This run uses the IHP SG13G2 PDK with a modified .lib file. The gates' delay, capacitance and power values were changed, so the results differ from those of the original IHP SG13G2. The other PDK files (.lef, .gds, wire RC) are unchanged.

$ cat config.mk
export PLATFORM = ihp-sg13g2
export DESIGN_NAME = module_ctrl_spi
export DESIGN_NICKNAME = d
export VERILOG_FILES = /design/src/rtl/pkg_global.sv /design/src/rtl/module_ctrl_spi.sv
export SDC_FILE = /design/constraint.sdc
export NUM_CORES = 1
export LEC_CHECK = 0
export ABC_AREA = 1
export BUFFER_PORTS_ARGS = -buffer_cell sg13g2_buf_2
export CORE_UTILIZATION = 49
export DETAILED_ROUTE_END_ITERATION = 10
export LIB_FILES = /design/modified/sg13g2_stdcell_typ_1p20V_25C.lib
export PLACE_DENSITY = 0.81
export RECOVER_POWER = 100
export REMOVE_ABC_BUFFERS = 1
export SYNTH_ARGS = -nofsm -noshare
export SYNTH_HDL_FRONTEND = slang
export SYNTH_SLANG_ARGS = --single-unit
$ cat constraint.sdc
create_clock -name clk_i -period 0.9 [get_ports clk_i]
set_input_delay 0 -clock clk_i [delete_from_list [all_inputs] [get_ports clk_i]]
set_output_delay 0 -clock clk_i [all_outputs]
set_load 0.01 [all_outputs]
$ cat src/rtl/pkg_global.sv
// Shared definitions for the SPI transfer sequencer: FSM state encoding and
// control-word field positions used by both the decode and the readback.
package pkg_global;

    typedef enum logic [2:0] {
        IDLE  = 3'd0,
        FETCH = 3'd1,
        START = 3'd2,
        WAIT  = 3'd3,
        STORE = 3'd4,
        NEXT  = 3'd5,
        DONE  = 3'd6
    } state_t;

    localparam int SEND_BIT = 0;
    localparam int ALL1_BIT = 1;
    localparam int ALL0_BIT = 2;
    localparam int NTX_LSB  = 3;
    localparam int NTX_MSB  = 12;
    localparam int NRX_LSB  = 16;
    localparam int NRX_MSB  = 25;

endpackage

$ cat src/rtl/module_ctrl_spi.sv
// SPI transfer sequencer: owns the shared data buffer while a transfer runs,
// feeds each buffer byte to the shifter and writes the received byte back
// into the same slot. Buffer-side and handshake outputs are registered from
// the next-state values so they line up exactly with the FSM state; only
// tx_data_o is combinational because the buffer read data arrives in START.
module module_ctrl_spi
    import pkg_global::*;
#(
    parameter int ADDR_W = 10,
    parameter int DATA_W = 8
) (
    input  logic              clk_i,
    input  logic              rst_i,
    input  logic              ctrl_wr_i,
    input  logic [31:0]       ctrl_data_i,
    output logic [31:0]       ctrl_o,
    output logic              busy_o,
    output logic              hold_ctrl_o,
    output logic [ADDR_W-1:0] buf_addr_o,
    output logic [DATA_W-1:0] buf_wdata_o,
    output logic              buf_wr_o,
    input  logic [DATA_W-1:0] buf_rdata_i,
    output logic [DATA_W-1:0] tx_data_o,
    output logic              tx_start_o,
    input  logic [DATA_W-1:0] rx_data_i,
    input  logic              rx_done_i
);

    localparam logic [ADDR_W-1:0] IDX_ONE  = {{(ADDR_W-1){1'b0}}, 1'b1};
    localparam logic [ADDR_W-1:0] IDX_ZERO = {ADDR_W{1'b0}};
    localparam logic [DATA_W-1:0] BYTE_ONES = {DATA_W{1'b1}};
    localparam logic [DATA_W-1:0] BYTE_ZERO = {DATA_W{1'b0}};

    // FSM and control register state
    state_t            state_r,   state_next_s;
    logic [ADDR_W-1:0] idx_r,     idx_next_s;
    logic [ADDR_W-1:0] n_rx_r,    n_rx_next_s;
    logic [DATA_W-1:0] rx_byte_r, rx_byte_next_s;
    logic              send_r,    send_next_s;
    logic              all1_r,    all1_next_s;
    logic              all0_r,    all0_next_s;
    logic [ADDR_W-1:0] ntx_r,     ntx_next_s;

    // Registered output images
    logic              active_r,   active_next_s;
    logic [ADDR_W-1:0] addr_r,     addr_next_s;
    logic [DATA_W-1:0] wdata_r,    wdata_next_s;
    logic              wr_r,       wr_next_s;
    logic              tx_start_r, tx_start_next_s;

    // Control-word bits with no function; kept only to show they are read
    logic              ctrl_unused_s;
    assign ctrl_unused_s = ^{ctrl_data_i[31:NTX_MSB+1]};

    // State, counters, control register and output registers
    always_ff @(posedge clk_i or negedge rst_i) begin
        if (!rst_i) begin
            state_r    <= IDLE;
            idx_r      <= IDX_ZERO;
            n_rx_r     <= IDX_ZERO;
            rx_byte_r  <= BYTE_ZERO;
            send_r     <= 1'b0;
            all1_r     <= 1'b0;
            all0_r     <= 1'b0;
            ntx_r      <= IDX_ZERO;
            active_r   <= 1'b0;
            addr_r     <= IDX_ZERO;
            wdata_r    <= BYTE_ZERO;
            wr_r       <= 1'b0;
            tx_start_r <= 1'b0;
        end else begin
            state_r    <= state_next_s;
            idx_r      <= idx_next_s;
            n_rx_r     <= n_rx_next_s;
            rx_byte_r  <= rx_byte_next_s;
            send_r     <= send_next_s;
            all1_r     <= all1_next_s;
            all0_r     <= all0_next_s;
            ntx_r      <= ntx_next_s;
            active_r   <= active_next_s;
            addr_r     <= addr_next_s;
            wdata_r    <= wdata_next_s;
            wr_r       <= wr_next_s;
            tx_start_r <= tx_start_next_s;
        end
    end

    // Next-state, counter and control-register update logic
    always_comb begin
        state_next_s   = state_r;
        idx_next_s     = idx_r;
        n_rx_next_s    = n_rx_r;
        rx_byte_next_s = rx_byte_r;
        send_next_s    = send_r;
        all1_next_s    = all1_r;
        all0_next_s    = all0_r;
        ntx_next_s     = ntx_r;
        case (state_r)
            IDLE: begin
                // The control register is only writable while idle
                if (ctrl_wr_i) begin
                    send_next_s = ctrl_data_i[SEND_BIT];
                    all1_next_s = ctrl_data_i[ALL1_BIT];
                    all0_next_s = ctrl_data_i[ALL0_BIT];
                    ntx_next_s  = ctrl_data_i[NTX_MSB:NTX_LSB];
                    if (ctrl_data_i[SEND_BIT]) begin
                        idx_next_s   = IDX_ZERO;
                        n_rx_next_s  = IDX_ZERO;
                        state_next_s = FETCH;
                    end else begin
                        state_next_s = IDLE;
                    end
                end else begin
                    state_next_s = IDLE;
                end
            end
            FETCH: state_next_s = START;
            START: state_next_s = WAIT;
            WAIT: begin
                if (rx_done_i) begin
                    rx_byte_next_s = rx_data_i;
                    state_next_s   = STORE;
                end else begin
                    state_next_s = WAIT;
                end
            end
            STORE: begin
                // n_rx is allowed to wrap after a full 1024-byte transfer
                n_rx_next_s  = n_rx_r + IDX_ONE;
                state_next_s = NEXT;
            end
            NEXT: begin
                if (idx_r == ntx_r) begin
                    state_next_s = DONE;
                end else begin
                    idx_next_s   = idx_r + IDX_ONE;
                    state_next_s = FETCH;
                end
            end
            DONE: begin
                send_next_s  = 1'b0;
                state_next_s = IDLE;
            end
            default: state_next_s = IDLE;
        endcase
    end

    // Output values for the coming cycle, derived from the next state
    always_comb begin
        active_next_s   = 1'b0;
        addr_next_s     = IDX_ZERO;
        wdata_next_s    = BYTE_ZERO;
        wr_next_s       = 1'b0;
        tx_start_next_s = 1'b0;
        case (state_next_s)
            IDLE: begin
                active_next_s = 1'b0;
            end
            FETCH: begin
                active_next_s = 1'b1;
                addr_next_s   = idx_next_s;
            end
            START: begin
                active_next_s   = 1'b1;
                tx_start_next_s = 1'b1;
            end
            STORE: begin
                active_next_s = 1'b1;
                addr_next_s   = idx_next_s;
                wdata_next_s  = rx_byte_next_s;
                wr_next_s     = 1'b1;
            end
            WAIT, NEXT, DONE: begin
                active_next_s = 1'b1;
            end
            default: begin
                active_next_s = 1'b0;
            end
        endcase
    end

    // Byte to the shifter: fill patterns override buffer data, all-1s first
    always_comb begin
        tx_data_o = BYTE_ZERO;
        if (state_r == START) begin
            if (all1_r) begin
                tx_data_o = BYTE_ONES;
            end else if (all0_r) begin
                tx_data_o = BYTE_ZERO;
            end else begin
                tx_data_o = buf_rdata_i;
            end
        end else begin
            tx_data_o = BYTE_ZERO;
        end
    end

    // Control readback assembled from the register fields
    always_comb begin
        ctrl_o                   = 32'h0000_0000;
        ctrl_o[SEND_BIT]         = send_r;
        ctrl_o[ALL1_BIT]         = all1_r;
        ctrl_o[ALL0_BIT]         = all0_r;
        ctrl_o[NTX_MSB:NTX_LSB]  = ntx_r;
        ctrl_o[NRX_MSB:NRX_LSB]  = n_rx_r;
    end

    assign busy_o      = active_r;
    assign hold_ctrl_o = active_r;
    assign buf_addr_o  = addr_r;
    assign buf_wdata_o = wdata_r;
    assign buf_wr_o    = wr_r;
    assign tx_start_o  = tx_start_r;

endmodule

$ cat ihp-sg13g2_excerpts/config.mk
# Excerpt of ihp-sg13g2/config.mk
# The design's config.mk overrides what is set with ?=.
export DONT_USE_CELLS += \
sg13g2_lgcp_1 \
sg13g2_sighold \
sg13g2_slgcp_1 \
sg13g2_dfrbp_2
export IO_PLACER_V ?= Metal2
export IO_PLACER_H ?= Metal3
export CORE_MARGIN ?= 17.5
export PLACE_DENSITY ?= 0.65
export MIN_ROUTING_LAYER    ?= Metal2
export MAX_ROUTING_LAYER    ?= Metal5
$ cat ihp-sg13g2_excerpts/tech.lef
# Excerpt of ihp-sg13g2/lef/sg13g2_tech.lef
LAYER Metal1
  TYPE ROUTING ;
  DIRECTION HORIZONTAL ;
  PITCH 0.42 ;
  WIDTH 0.16 ;
END Metal1
LAYER Metal2
  TYPE ROUTING ;
  DIRECTION VERTICAL ;
  PITCH 0.48 ;
  WIDTH 0.20 ;
END Metal2
LAYER Metal3
  TYPE ROUTING ;
  DIRECTION HORIZONTAL ;
  PITCH 0.42 ;
  WIDTH 0.20 ;
END Metal3
LAYER Metal4
  TYPE ROUTING ;
  DIRECTION VERTICAL ;
  PITCH 0.48 ;
  WIDTH 0.20 ;
END Metal4
LAYER Metal5
  TYPE ROUTING ;
  DIRECTION HORIZONTAL ;
  PITCH 0.42 ;
  WIDTH 0.20 ;
END Metal5
# Excerpt of ihp-sg13g2/lef/sg13g2_stdcell.lef
SITE CoreSite
  CLASS CORE ;
  SIZE 0.48 BY 3.78 ;
END CoreSite
$ cat ihp-sg13g2_excerpts/setRC.tcl
# Excerpt of ihp-sg13g2/setRC.tcl
# kohm/um and pF/um, for estimates until the routed wires are extracted.
set_layer_rc -layer Metal2 -resistance 2.53519E-03 -capacitance 1.69121E-04
set_layer_rc -layer Metal3 -resistance 1.54329E-03 -capacitance 1.82832E-04
set_layer_rc -layer Metal4 -resistance 6.31424E-04 -capacitance 1.66454E-04
set_layer_rc -layer Metal5 -resistance 6.84051E-04 -capacitance 8.57431E-05
set_wire_rc -signal -resistance 2.07259E-03 -capacitance 1.73072E-04
set_wire_rc -clock -resistance 2.48603E-03 -capacitance 1.44812E-04
$ cat ihp-sg13g2_excerpts/modified/cells.lib
/* Modified .lib (not the original IHP SG13G2 values) */
/* An excerpt, not the whole library; the values are the modified ones that the flow read. It holds,
   for a selection of cell families, the type with the most total area after synthesis of run 1. It
   also covers part of the worst setup path after synthesis of run 1. Delay tables are given for
   some arcs of that path, cut to the rows and columns near its slews and loads. Further tables are
   examples, with their first few index points only. Other cells, attributes and tables are omitted.
   */
/* /design/modified/sg13g2_stdcell_typ_1p20V_25C.lib (modified) */
library (sg13g2_stdcell_typ_1p20V_25C) {
  delay_model : table_lookup;
  capacitive_load_unit (1,pf);
  leakage_power_unit : "1pW";
  time_unit : "1ns";
  voltage_unit : "1V";
  input_threshold_pct_fall : 50;
  input_threshold_pct_rise : 50;
  nom_voltage : 1.2;
  output_threshold_pct_fall : 50;
  output_threshold_pct_rise : 50;
  slew_lower_threshold_pct_fall : 20;
  slew_lower_threshold_pct_rise : 20;
  slew_upper_threshold_pct_fall : 80;
  slew_upper_threshold_pct_rise : 80;
  power_lut_template (POWER_7x7ds1) {
    variable_1 : input_transition_time;
    variable_2 : total_output_net_capacitance;
  }
  lu_table_template (TIMING_DELAY_7x7ds1) {
    variable_1 : input_net_transition;
    variable_2 : total_output_net_capacitance;
  }
  power_lut_template (passive_POWER_7x1ds1) {
    variable_1 : input_transition_time;
  }
  cell (sg13g2_a21oi_1) {
    area : 9.072;
    cell_leakage_power : 214.072;
    pin (Y) {
      direction : "output";
      function : "!((A1*A2)+B1)";
    }
    pin (A1) {
      direction : "input";
      capacitance : 0.00319476;
    }
    pin (A2) {
      direction : "input";
      capacitance : 0.00323246;
    }
    pin (B1) {
      direction : "input";
      capacitance : 0.00305099;
    }
  }
  cell (sg13g2_a21oi_2) {
    area : 14.5152;
    pin (Y) {
      direction : "output";
      function : "!((A1*A2)+B1)";
      timing () {
        related_pin : "A1";
        timing_sense : negative_unate;
        timing_type : combinational;
        cell_rise (TIMING_DELAY_7x7ds1) {
          index_1 ("0.0186, 0.0966, 0.174");
          index_2 ("0.001, 0.0468, 0.078");
          values ( \
            "0.0320169, 0.13389, 0.201752", \
            "0.0504734, 0.15817, 0.226376", \
            "0.0601797, 0.178516, 0.24758" \
          );
        }
      }
    }
    pin (A1) {
      direction : "input";
      capacitance : 0.00616182;
    }
    pin (A2) {
      direction : "input";
      capacitance : 0.0064451;
    }
    pin (B1) {
      direction : "input";
      capacitance : 0.00597852;
    }
  }
  cell (sg13g2_buf_1) {
    area : 7.2576;
    cell_leakage_power : 230.563;
    pin (X) {
      direction : "output";
      function : "A";
      timing () {
        related_pin : "A";
        timing_sense : positive_unate;
        timing_type : combinational;
        cell_rise (TIMING_DELAY_7x7ds1) {
          index_1 ("0.0186, 0.0966, 0.174");
          index_2 ("0.001, 0.0234");
          values ( \
            "0.0472159, 0.109549", \
            "0.0788256, 0.141767", \
            "0.0985986, 0.16224" \
          );
        }
      }
    }
    pin (A) {
      direction : "input";
      capacitance : 0.00217285;
    }
  }
  cell (sg13g2_dfrbpq_1) {
    area : 48.9888;
    cell_leakage_power : 1010.82;
    pin (Q) {
      direction : "output";
      function : "IQ";
      timing () {
        related_pin : "CLK";
        timing_sense : non_unate;
        timing_type : rising_edge;
        cell_rise (TIMING_DELAY_7x7ds1) {
          index_1 ("0.0186, 0.0966");
          index_2 ("0.0234, 0.039, 0.0648");
          values ( \
            "0.124071, 0.148328, 0.188576", \
            "0.145433, 0.169755, 0.209802" \
          );
        }
      }
    }
    pin (CLK) {
      direction : "input";
      capacitance : 0.00288047;
      internal_power () {
        rise_power (passive_POWER_7x1ds1) {
          index_1 ("0.0186, 0.0966, 0.174");
          values ( \
            "0.015576, 0.0150313, 0.0150685" \
          );
        }
      }
    }
    pin (D) {
      direction : "input";
      capacitance : 0.0014764;
    }
    pin (RESET_B) {
      direction : "input";
      capacitance : 0.00529013;
    }
    ff (IQ,IQN) {
      clear : "RESET_B'";
      clocked_on : "CLK";
      next_state : "D";
    }
  }
  cell (sg13g2_inv_1) {
    area : 5.4432;
    cell_leakage_power : 149.948;
    pin (Y) {
      direction : "output";
      function : "!(A)";
      timing () {
        related_pin : "A";
        timing_sense : negative_unate;
        timing_type : combinational;
        cell_fall (TIMING_DELAY_7x7ds1) {
          index_1 ("0.0186, 0.0966, 0.174");
          index_2 ("0.001, 0.0234, 0.039");
          values ( \
            "0.0127256, 0.0461748, 0.0682291", \
            "0.0253979, 0.075424, 0.0995085", \
            "0.0322604, 0.0972128, 0.12555" \
          );
        }
      }
    }
    pin (A) {
      direction : "input";
      capacitance : 0.0028101;
    }
  }
  cell (sg13g2_mux2_1) {
    area : 18.144;
    cell_leakage_power : 347.338;
    pin (X) {
      direction : "output";
      function : "(!S*A0)+(S*A1)";
      timing () {
        related_pin : "A0";
        timing_sense : positive_unate;
        timing_type : combinational;
        cell_rise (TIMING_DELAY_7x7ds1) {
          index_1 ("0.0186, 0.0966");
          index_2 ("0.001, 0.0234");
          values ( \
            "0.0598771, 0.1134", \
            "0.0867929, 0.140568" \
          );
        }
      }
    }
    pin (A0) {
      direction : "input";
      capacitance : 0.00272494;
    }
    pin (A1) {
      direction : "input";
      capacitance : 0.00282692;
    }
    pin (S) {
      direction : "input";
      capacitance : 0.0049493;
    }
  }
  cell (sg13g2_nand2_1) {
    area : 7.2576;
    cell_leakage_power : 100.745;
    pin (Y) {
      direction : "output";
      function : "!(A*B)";
      internal_power () {
        related_pin : "B";
        rise_power (POWER_7x7ds1) {
          index_1 ("0.0186, 0.0966, 0.174");
          index_2 ("0.001, 0.0234, 0.039");
          values ( \
            "0.00232096, 0.00249651, 0.00246714", \
            "0.00213945, 0.00233454, 0.00234072", \
            "0.00227787, 0.00226116, 0.00230532" \
          );
        }
      }
    }
    pin (A) {
      direction : "input";
      capacitance : 0.00360741;
    }
    pin (B) {
      direction : "input";
      capacitance : 0.00372265;
    }
  }
  cell (sg13g2_nand2b_1) {
    area : 9.072;
    pin (Y) {
      direction : "output";
      function : "!(!A_N*B)";
      timing () {
        related_pin : "A_N";
        timing_sense : positive_unate;
        timing_type : combinational;
        cell_fall (TIMING_DELAY_7x7ds1) {
          index_1 ("0.0186, 0.0966, 0.174, 0.3294");
          index_2 ("0.001, 0.0234, 0.039");
          values ( \
            "0.0444817, 0.112667, 0.158163", \
            "0.0673493, 0.135956, 0.181561", \
            "0.0815364, 0.150354, 0.195961", \
            "0.101282, 0.170876, 0.216658" \
          );
        }
      }
    }
    pin (A_N) {
      direction : "input";
      capacitance : 0.00280272;
    }
    pin (B) {
      direction : "input";
      capacitance : 0.00378171;
    }
  }
  cell (sg13g2_nor2_1) {
    area : 7.2576;
    cell_leakage_power : 155.067;
    pin (Y) {
      direction : "output";
      function : "!(A+B)";
      timing () {
        related_pin : "A";
        timing_sense : negative_unate;
        timing_type : combinational;
        cell_fall (TIMING_DELAY_7x7ds1) {
          index_1 ("0.0186, 0.0966, 0.174");
          index_2 ("0.001, 0.0234");
          values ( \
            "0.0186088, 0.056728", \
            "0.0380632, 0.0912028", \
            "0.0492195, 0.117397" \
          );
        }
      }
      internal_power () {
        related_pin : "B";
        rise_power (POWER_7x7ds1) {
          index_1 ("0.0186, 0.0966");
          index_2 ("0.001, 0.0234");
          values ( \
            "0.00223291, 0.00265055", \
            "0.00214952, 0.00239736" \
          );
        }
      }
    }
    pin (A) {
      direction : "input";
      capacitance : 0.00316231;
    }
    pin (B) {
      direction : "input";
      capacitance : 0.00303582;
    }
  }
  cell (sg13g2_o21ai_1) {
    area : 9.072;
    cell_leakage_power : 257.079;
    pin (Y) {
      direction : "output";
      function : "!((A1+A2)*B1)";
      timing () {
        related_pin : "A1";
        timing_sense : negative_unate;
        timing_type : combinational;
        cell_rise (TIMING_DELAY_7x7ds1) {
          index_1 ("0.0186, 0.0966");
          index_2 ("0.001, 0.0234, 0.039");
          values ( \
            "0.0541416, 0.181138, 0.268097", \
            "0.0772321, 0.207386, 0.294574" \
          );
        }
      }
    }
    pin (A1) {
      direction : "input";
      capacitance : 0.0028321;
    }
    pin (A2) {
      direction : "input";
      capacitance : 0.0028061;
    }
    pin (B1) {
      direction : "input";
      capacitance : 0.00269609;
    }
  }
  cell (sg13g2_tielo) {
    area : 7.2576;
    cell_leakage_power : 74.6239;
    pin (L_LO) {
      direction : "output";
      function : "0";
    }
  }
}
(results with the modified .lib)
**Yosys cells after proc, flatten, opt, wreduce, memory -nomap -nowiden**

Index checks and enable logic that the tools add are counted.

- Bits in registers: 65
- Input port bits: 52
- Output and inout port bits: 62

- Add/subtract/negate cells: 2
- Equal/unequal tests: 15
- Mux-type cells: 24
- Reductions and logical operators: 8

Operator list:

| operator | number |
|---|---|
| two-way mux 10 bit | 6 |
| two-way mux 8 bit | 6 |
| one-hot mux 10 bit (2 select lines) | 2 |
| adder 10 x 1 -> 10 bit (second input constant) | 2 |
| == test 3 bit (second input constant) | 6 |
| one-hot mux 3 bit (6 select lines) | 1 |
| == test 3 x 2 -> 1 bit (second input constant) | 4 |
| == test 10 bit | 1 |
| two-way mux 3 bit | 3 |
| == test 3 x 1 -> 1 bit (second input constant) | 2 |
| OR reduction 6 bit | 1 |
| two-way mux 1 bit | 5 |
| != test 2 bit (second input constant) | 2 |
| AND reduction 2 bit | 2 |
| nonzero test 2 bit | 2 |
| logical NOT 3 bit | 1 |
| AND reduction 3 bit | 1 |
| one-hot mux 1 bit (2 select lines) | 1 |
| OR reduction 2 bit | 1 |

**Logic depth before layout (Yosys ltp)**

Gate-level depths: netlist of run 1.

- Depth in word-level cells: 6
- Gate-level depth with buffers: 13
- Depth with buffers taken out: 13

**Worst setup path after synthesis of run 1**

OpenSTA, ideal clock, no wires.

- Path kind: reg2reg
- Start: register idx_r[4]
- End: register addr_r[4], in the netlist buf_addr_o[4]
- Library setup time: 0.067 ns
- Arrival: 0.684 ns
- Required time: 0.833 ns
- Path slack: 0.149 ns
- Stages on the path, launching flop included: 11
- Path buffers: 0
- Clock period less this slack: 0.751 ns
- Cell sequence: dfrbpq_1 nand2_1 nand2_1 nand2_1 nor2_1 nand3_1 nand2b_1 nand3_1 inv_1 a21oi_2 nor2_1

- Longest elaborated chain between the ends: 6

RTL lines:

| what | line | text |
|---|---|---|
| start, declared | module_ctrl_spi.sv:36 | `logic [ADDR_W-1:0] idx_r, idx_next_s;` |
| start signal, assigned | module_ctrl_spi.sv:73 | `idx_r <= idx_next_s;` |
| == test 10 bit | module_ctrl_spi.sv:133 | `if (idx_r == ntx_r) begin` |
| two-way mux 3 bit | module_ctrl_spi.sv:133 |  |
| one-hot mux 3 bit (6 select lines) | module_ctrl_spi.sv:98 | `case (state_r)` |
| == test 3 bit / == test 3 x 1 -> 1 bit (equally long branches) | module_ctrl_spi.sv:155 | `case (state_next_s)` |
| OR reduction 2 bit (no source line) | n/a |  |
| two-way mux 10 bit * | module_ctrl_spi.sv:155 |  |
| via addr_next_s[4] | module_ctrl_spi.sv:46 | `logic [ADDR_W-1:0] addr_r, addr_next_s;` |
| end signal, assigned | module_ctrl_spi.sv:81 | `addr_r <= addr_next_s;` |
| end, declared | module_ctrl_spi.sv:46 |  |

Mark *: on every way through the listed nets, which the timed path passes. The rest lies on a longest branch.
A chain may end at the register's enable or synchronous reset.

**Worst setup path after layout of run 1**

- Start: register idx_r[6]
- End: register addr_r[9], in the netlist buf_addr_o[9]

The elaborated chain is that of the path after synthesis.

**Use of the excerpt's cells after synthesis of run 1**

Cells by type:

| cell | number | area of all instances (um^2) |
|---|---|---|
| dfrbpq_1 | 57 | 2,792.4 |
| nor2_1 | 44 | 319.3 |
| nand2_1 | 43 | 312.1 |
| a21oi_1 | 27 | 244.9 |
| inv_1 | 27 | 147.0 |
| buf_1 | 15 | 108.9 |
| mux2_1 | 6 | 108.9 |
| nand2b_1 | 8 | 72.6 |
| o21ai_1 | 7 | 63.5 |
| a21oi_2 | 1 | 14.5 |
| tielo | 1 | 7.3 |
| other types (12) | 59 | 567.9 |
| all cells | 295 | 4,759.2 |

**Slew, load and delay along the worst setup path after synthesis of run 1**

OpenSTA, ideal clock, no wires.

- Path kind: reg2reg
- Clock arrival at the launching flip-flop: 0.0000 ns

Arc by arc:

| cell | pins | edge in and out | input transition (ns) | load (pF) | cell delay (ns) | arrival at the output (ns) |
|---|---|---|---|---|---|---|
| dfrbpq_1 | CLK->Q | rise->rise | 0.0000 | 0.0337 | 0.1349 | 0.1349 |
| nand2_1 | A->Y | rise->fall | 0.0808 | 0.0036 | 0.0432 | 0.1781 |
| nand2_1 | B->Y | fall->rise | 0.0315 | 0.0037 | 0.0274 | 0.2055 |
| nand2_1 | A->Y | rise->fall | 0.0218 | 0.0032 | 0.0287 | 0.2342 |
| nor2_1 | A->Y | fall->rise | 0.0223 | 0.0036 | 0.0434 | 0.2776 |
| nand3_1 | A->Y | rise->fall | 0.0365 | 0.0168 | 0.1047 | 0.3822 |
| nand2b_1 | A_N->Y | fall->fall | 0.1134 | 0.0107 | 0.1000 | 0.4823 |
| nand3_1 | A->Y | fall->rise | 0.0588 | 0.0029 | 0.0312 | 0.5135 |
| inv_1 | A->Y | rise->fall | 0.0242 | 0.0098 | 0.0273 | 0.5408 |
| a21oi_2 | A1->Y | fall->rise | 0.0237 | 0.0312 | 0.1007 | 0.6415 |
| nor2_1 | A->Y | rise->fall | 0.1166 | 0.0015 | 0.0422 | 0.6837 |

- Arrival: 0.6837 ns
- Required time: 0.8329 ns
- Path slack: 0.1492 ns

(results with the modified .lib)
==> flow_metrics.tcl, run 1 <==
set metrics [dict create \
    period_needed_ns 0.9009 \
    route.detailed.drc 0 \
    timing.final.ws_setup_ns -0.0009257 \
    outcome "finished with violations" \
    hold_viol_final 0 \
    path_max_fanout 5 \
    syn2layout_area_growth_pct 38.92 \
    clkLatencyLatePin_ns 0.31 \
    arrival_ns 1.14 \
    io_buffers 85 \
    dr.pass1.iters 4 \
    htreeDepth 4 \
    vias_per_cell 5.276 \
    grt_pass1_vias 2331 \
    grt_max_degree 17 \
    syn_avg_cell_area_sq_um 16.13 \
    cp-end-kind "register" \
    start_kind "register" \
    metal3_length_microns 4067 \
    place_congestion 0.5108 \
    fp.dieW_microns 133.6 \
    nFillCells 438 \
    tightest_slew_ns 0.2308 \
    synth_seq_area_share_pct 58.67 \
    power_density_nw_per_um2 1901 \
    clk_path_buf_depth 2 \
    final_cell_mix "80 x buf_1, 45 x dfrbpq_1, 40 x buf_2, 37 x nor2_1, 34 x nand2_1" \
    fp-row-count 25 \
    drive_gt1_share_pct 24.12 \
    register_area_sq_um 2814 \
    cts_sinks 57 \
    final_common_cell "buf_1" \
    routed_wl_microns 10510 \
    maxCapViolations 0 \
    min_from "ctrl_data_i[5]" \
    numCtsBuffers 17 \
    grt_pass1_wl_microns 15490 \
    wl_metal2_microns 6178 \
    rsz0062_at_grt "yes" \
    core_region_area_sq_um 9253 \
    synth_comb_area_leader "simple AND/OR/NAND/NOR gates" \
    drv_fanout 1 \
    synth_area_sq_um 4759 \
    peakVddDrop_v 0.02015 \
    hp-class "in2reg" \
    slew_headroom_pct 90.80 \
    antenna_found_initial 0 \
    wire_per_inst_microns 23.04 \
    nets 503 \
    grt-ovfl-total 0 \
    cts_tree "done" \
    initial_core_util_pct 51.43 \
    ios 114 \
    fin_crit_sh_pct 100.1 \
    ant_nets 0 \
    crit_start "idx_r[6]$_DFF_PN0_" \
    grt_use_total_pct 8.112 \
    taps 0 \
    vias 2406 \
    synth.area.mux_share_pct 2.287 \
    multi_input_area_sq_um 1684 \
    synth_warnings 1 \
    violations "max-fanout violations, negative setup slack" \
    crit_type "reg2reg" \
    synthSimpleGateAreaFrac_pct 24.55 \
    yosys.cell_types.count 23 \
    required_ns 1.14 \
    fin_setup_tns_ns -0.0009257 \
    synth_xor_area_share_pct 0 \
    postSynthCellCount 295 \
    drv_slew 0 \
    skew_ns 0.003254 \
    metal4RoutedLength_microns 260 \
    setup_violations 1 \
    drt_iter0_markers 188 \
    die_area_sq_um 17840 \
    r2r-start "idx_r[6]$_DFF_PN0_" \
    clock-root-buffer "buf_4" \
    leakagePower_nw 333.8 \
    antenna_cells 0 \
    dp_slack_ns 0.01089 \
    highest_layer "Metal4" \
    clk_pin_slew_ns 0.03 \
    die_h_microns 133.6 \
    synth_compound_area_share_pct 6.786 \
    hpwlAfterDp_microns 7558 \
    synth-seq-cells 57 \
    clock.fmax_mhz 1110 \
]
-- cells in the mapped netlist (all sizes together) --
cell type	count	share of area [%]
nand3b	1	0.27
inv	35	4.5
nand4	1	0.23
nand2b	8	1.5
nor2b	19	3.8
nand3	16	3.0
dfrbpq	57	59
a21oi	28	5.5
tielo	1	0.15
o21ai	7	1.3
buf	18	3.1
nor3	10	2.2
mux2	6	2.3
nand2	44	6.8
nor2	44	6.7
-- power breakdown --
| part | total [mW] | internal, mW | switching [mW] |
|---|---|---|---|
| Sequential | 6.51 | 6.16 | 0.344 |
| Clock | 3.01 | 2.26 | 0.747 |
| Combinational | 3.05 | 1.65 | 1.40 |
| Total | 12.6 | 10.1 | 2.49 |
-- critical path: stages, from the launching register on --
cell      delay (ns)
dfrbpq_2        0.11
inv_2           0.02
nand2_1         0.03
nand2_1         0.04
nand2_2         0.04
nor2_2          0.04
nand3_1         0.13
nand2b_2        0.12
nand3_1         0.03
inv_1           0.03
a21oi_2         0.10
buf_8           0.10
nor2_1          0.02
-- through the flow --
stage	total power [mW]	util [%]	cell area, sq um	std cells	hold WS (ns)
final	12.57	71.45	6612	456	0.1688
after global routing	13.03	71.45	6612	456	0.1482
after CTS	12.28	70.00	6477	444	0.1531
after detailed placement	9.171	61.12	5655	396	0.1174
after global placement	9.064	61.12	5655	396	0.1173
after floorplan	7.798	-	4670	285	0.05432
-- state kept, by name, indices dropped and copies added, names as in the netlist, 3 cells and up --
name	count
state_r	3
idx_r	10
buf_addr_o	10
n_rx_r	10
buf_wdata_o	8
ntx_r	10
-- path summary, 6_finish.rpt --
kind | slack, ns | cells after the start | to
worst min register to register | 0.17 | 1 | tx_start_o$_DFF_PN0_
worst max-delay path | -0.0009 | 12 | buf_addr_o[9]$_DFF_PN0_
min in group asynchronous | 0.30 | 2 | buf_wdata_o[0]$_DFF_PN0_
max in group asynchronous | 0.08 | 4 | buf_addr_o[6]$_DFF_PN0_
worst max register to register | -0.0009 | 12 | buf_addr_o[9]$_DFF_PN0_
worst min-delay path | 0.17 | 4 | ntx_r[2]$_DFFE_PN0P_
-- metal layers --
| metal | vias up | track usage, % |
|---|---|---|
| Metal3 | 63 | 11.09 |
| Metal1 | 1275 | - |
| Metal4 | 0 | 0 |
| Metal5 | - | 0 |
| Metal2 | 1068 | 22.81 |
-- layout make-up --
class                      count  area share, %
inverter                      35          3.348
multi-input combinational    184          25.47
clock buffer                  17          5.928
timing repair buffer         147          21.13
tie                            9         0.9879
clock inverter                 7         0.5763
sequential                    57          42.56
-- cells by family after synthesis --
kind of cell | count (synthesis)
DFF | 57
muxes | 6
buffers and inverters | 53
and+or+nand+nor | 143
other | 1
AOI/OAI and AO/OA | 35
-- repair_timing --
item	CTS	global route
gates resized for setup	0	43
hold buffers	24	0
endpoints found under the hold margin	36	0
endpoints found under the setup margin	0	22
setup buffers	0	12
Power figures use the tool's default switching activity.
==> run 2, diff against run 1 <==
CORE_UTILIZATION = 50   (was 49)
CTS_BUF_LIST = sg13g2_buf_8   (was not set)
PLACE_DENSITY = 0.83   (was 0.81)
(results with the modified .lib)
==> flow_metrics.tcl, run 2 (synthesized netlist as in run 1, its figures left out) <==
set metrics [dict create \
    grt_max_degree 17 \
    vias 2393 \
    antenna_found_initial 0 \
    io_buffers 85 \
    grt_pass1_wl_microns 14900 \
    nFillCells 406 \
    clk_pin_slew_ns 0.03 \
    multi_input_area_sq_um 1680 \
    cp-end-kind "register" \
    vias_per_cell 5.283 \
    register_area_sq_um 2820 \
    drt_iter0_markers 203 \
    core_region_area_sq_um 9163 \
    htreeDepth 4 \
    crit_start "ntx_r[2]$_DFFE_PN0P_" \
    final_util_pct 72.12 \
    peakVddDrop_v 0.02312 \
    drv_slew 0 \
    wire_per_inst_microns 22.81 \
    reg2reg_to "buf_addr_o[5]$_DFF_PN0_" \
    dr.pass1.iters 4 \
    endpoint "buf_addr_o[5]$_DFF_PN0_" \
    cts_sinks 57 \
    drv_fanout 1 \
    numCtsBuffers 17 \
    slew_headroom_pct 90.81 \
    rsz0062_at_grt "yes" \
    hold_viol_final 0 \
    r2r-start "ntx_r[2]$_DFFE_PN0P_" \
    initial_core_util_pct 51.94 \
    skew_ns 0.004638 \
    ant_nets 0 \
    whs_ns 0.02106 \
    hpwlAfterDp_microns 7352 \
    clock-root-buffer "buf_8" \
    wl_metal2_microns 5878 \
    tightest_slew_ns 0.2305 \
    r2r_slack_ns 0.005 \
    die_h_microns 132.6 \
    path_max_fanout 8 \
    final_common_cell "buf_1" \
    clkLatencyLatePin_ns 0.20 \
    fin_crit_sh_pct 99.44 \
    reg2regPathDepth 11 \
    syn2layout_area_growth_pct 38.85 \
    clk_path_buf_depth 2 \
    antenna_cells 0 \
    grt_pass1_vias 2307 \
    required_ns 1.04 \
    clock.fmax_mhz 1117 \
    metal3_length_microns 4121 \
    metal4RoutedLength_microns 331 \
    drive_gt1_share_pct 28.92 \
    taps 0 \
    routed_wl_microns 10330 \
    leakagePower_nw 334.4 \
    fp-row-count 25 \
    cts_tree "done" \
    outcome "finished with violations" \
    start_kind "register" \
    crit_type "reg2reg" \
    maxCapViolations 0 \
    setup_violations 0 \
    power_density_nw_per_um2 1914 \
    ios 114 \
    hp-class "in2reg" \
    fp.dieW_microns 132.6 \
    grt_use_total_pct 7.851 \
    period_needed_ns 0.8949 \
    final_cell_mix "61 x buf_1, 59 x buf_2, 42 x dfrbpq_1, 35 x nand2_1, 34 x nor2_1" \
    grt-ovfl-total 0 \
    place_congestion 0.5262 \
    violations "max-fanout violations" \
    nets 500 \
    arrival_ns 1.04 \
    die_area_sq_um 17570 \
    route.detailed.drc 0 \
]
run 2: power by group:
| group | switching, mW | internal [mW] |
|---|---|---|
| logic | 1.42 | 1.63 |
| registers | 0.337 | 6.18 |
| clock network | 0.749 | 2.32 |
| total | 2.51 | 10.1 |
run 2: worst min path at each step:
stage / start / endpoint / cells past startpoint
final: ctrl_data_i[0] / n_rx_r[7]$_DFFE_PN0P_ / 3
after global routing: ctrl_data_i[0] / n_rx_r[7]$_DFFE_PN0P_ / 3
after CTS: ctrl_data_i[0] / n_rx_r[7]$_DFFE_PN0P_ / 3
after detailed placement: rx_data_i[7] / buf_wdata_o[7]$_DFF_PN0_ / 2
after global placement: rx_data_i[6] / buf_wdata_o[6]$_DFF_PN0_ / 2
after floorplan: rst_i / all0_r$_DFFE_PN0P_ / 0
run 2: what timing repair did:
item,in CTS,in global routing
endpoints found under the hold margin,23,0
setup buffers,0,13
gates resized for setup,0,42
hold buffers,22,0
setup endpoints to repair,0,11
run 2: area by class of cell:
| type | count | area share [%] |
|---|---|---|
| clock inverters | 7 | 0.5766 |
| clock buffers | 17 | 6.068 |
| tie cells | 9 | 0.9885 |
| inverters | 35 | 3.460 |
| flip-flops and latches | 57 | 42.67 |
| repair buffers | 144 | 20.81 |
| multi-input cells | 184 | 25.43 |
run 2: critical path, stage by stage (launching register included):
cell	delay [ns]
dfrbpq_2	0.11
inv_4	0.02
nand2b_1	0.04
nand2_1	0.03
nand2_1	0.04
nor2_2	0.05
nand3_1	0.14
nand2_2	0.05
nand3b_1	0.11
a21oi_2	0.10
buf_8	0.11
nor3_1	0.03
run 2: metal layers:
layer	share of wire [%]	vias up	track usage, %
Metal1	-	1269	-
Metal2	57	1064	20.78
Metal3	40	60	11.59
Metal4	3.2	0	0.2422
Metal5	0	-	0
run 2: metrics by stage:
stage	cells	setup TNS (ns)	total power [mW]	setup slack (ns)	cell area, sq um
final	453	0	12.65	0.005051	6608
after CTS	440	0	12.37	0.004548	6445
after detailed placement	394	0	9.216	0.01452	5646
after global routing	453	-0.3816	13.08	-0.05319	6608
after global placement	394	0	9.122	0.06875	5646
after floorplan	285	-1.919	7.798	-0.1314	4670
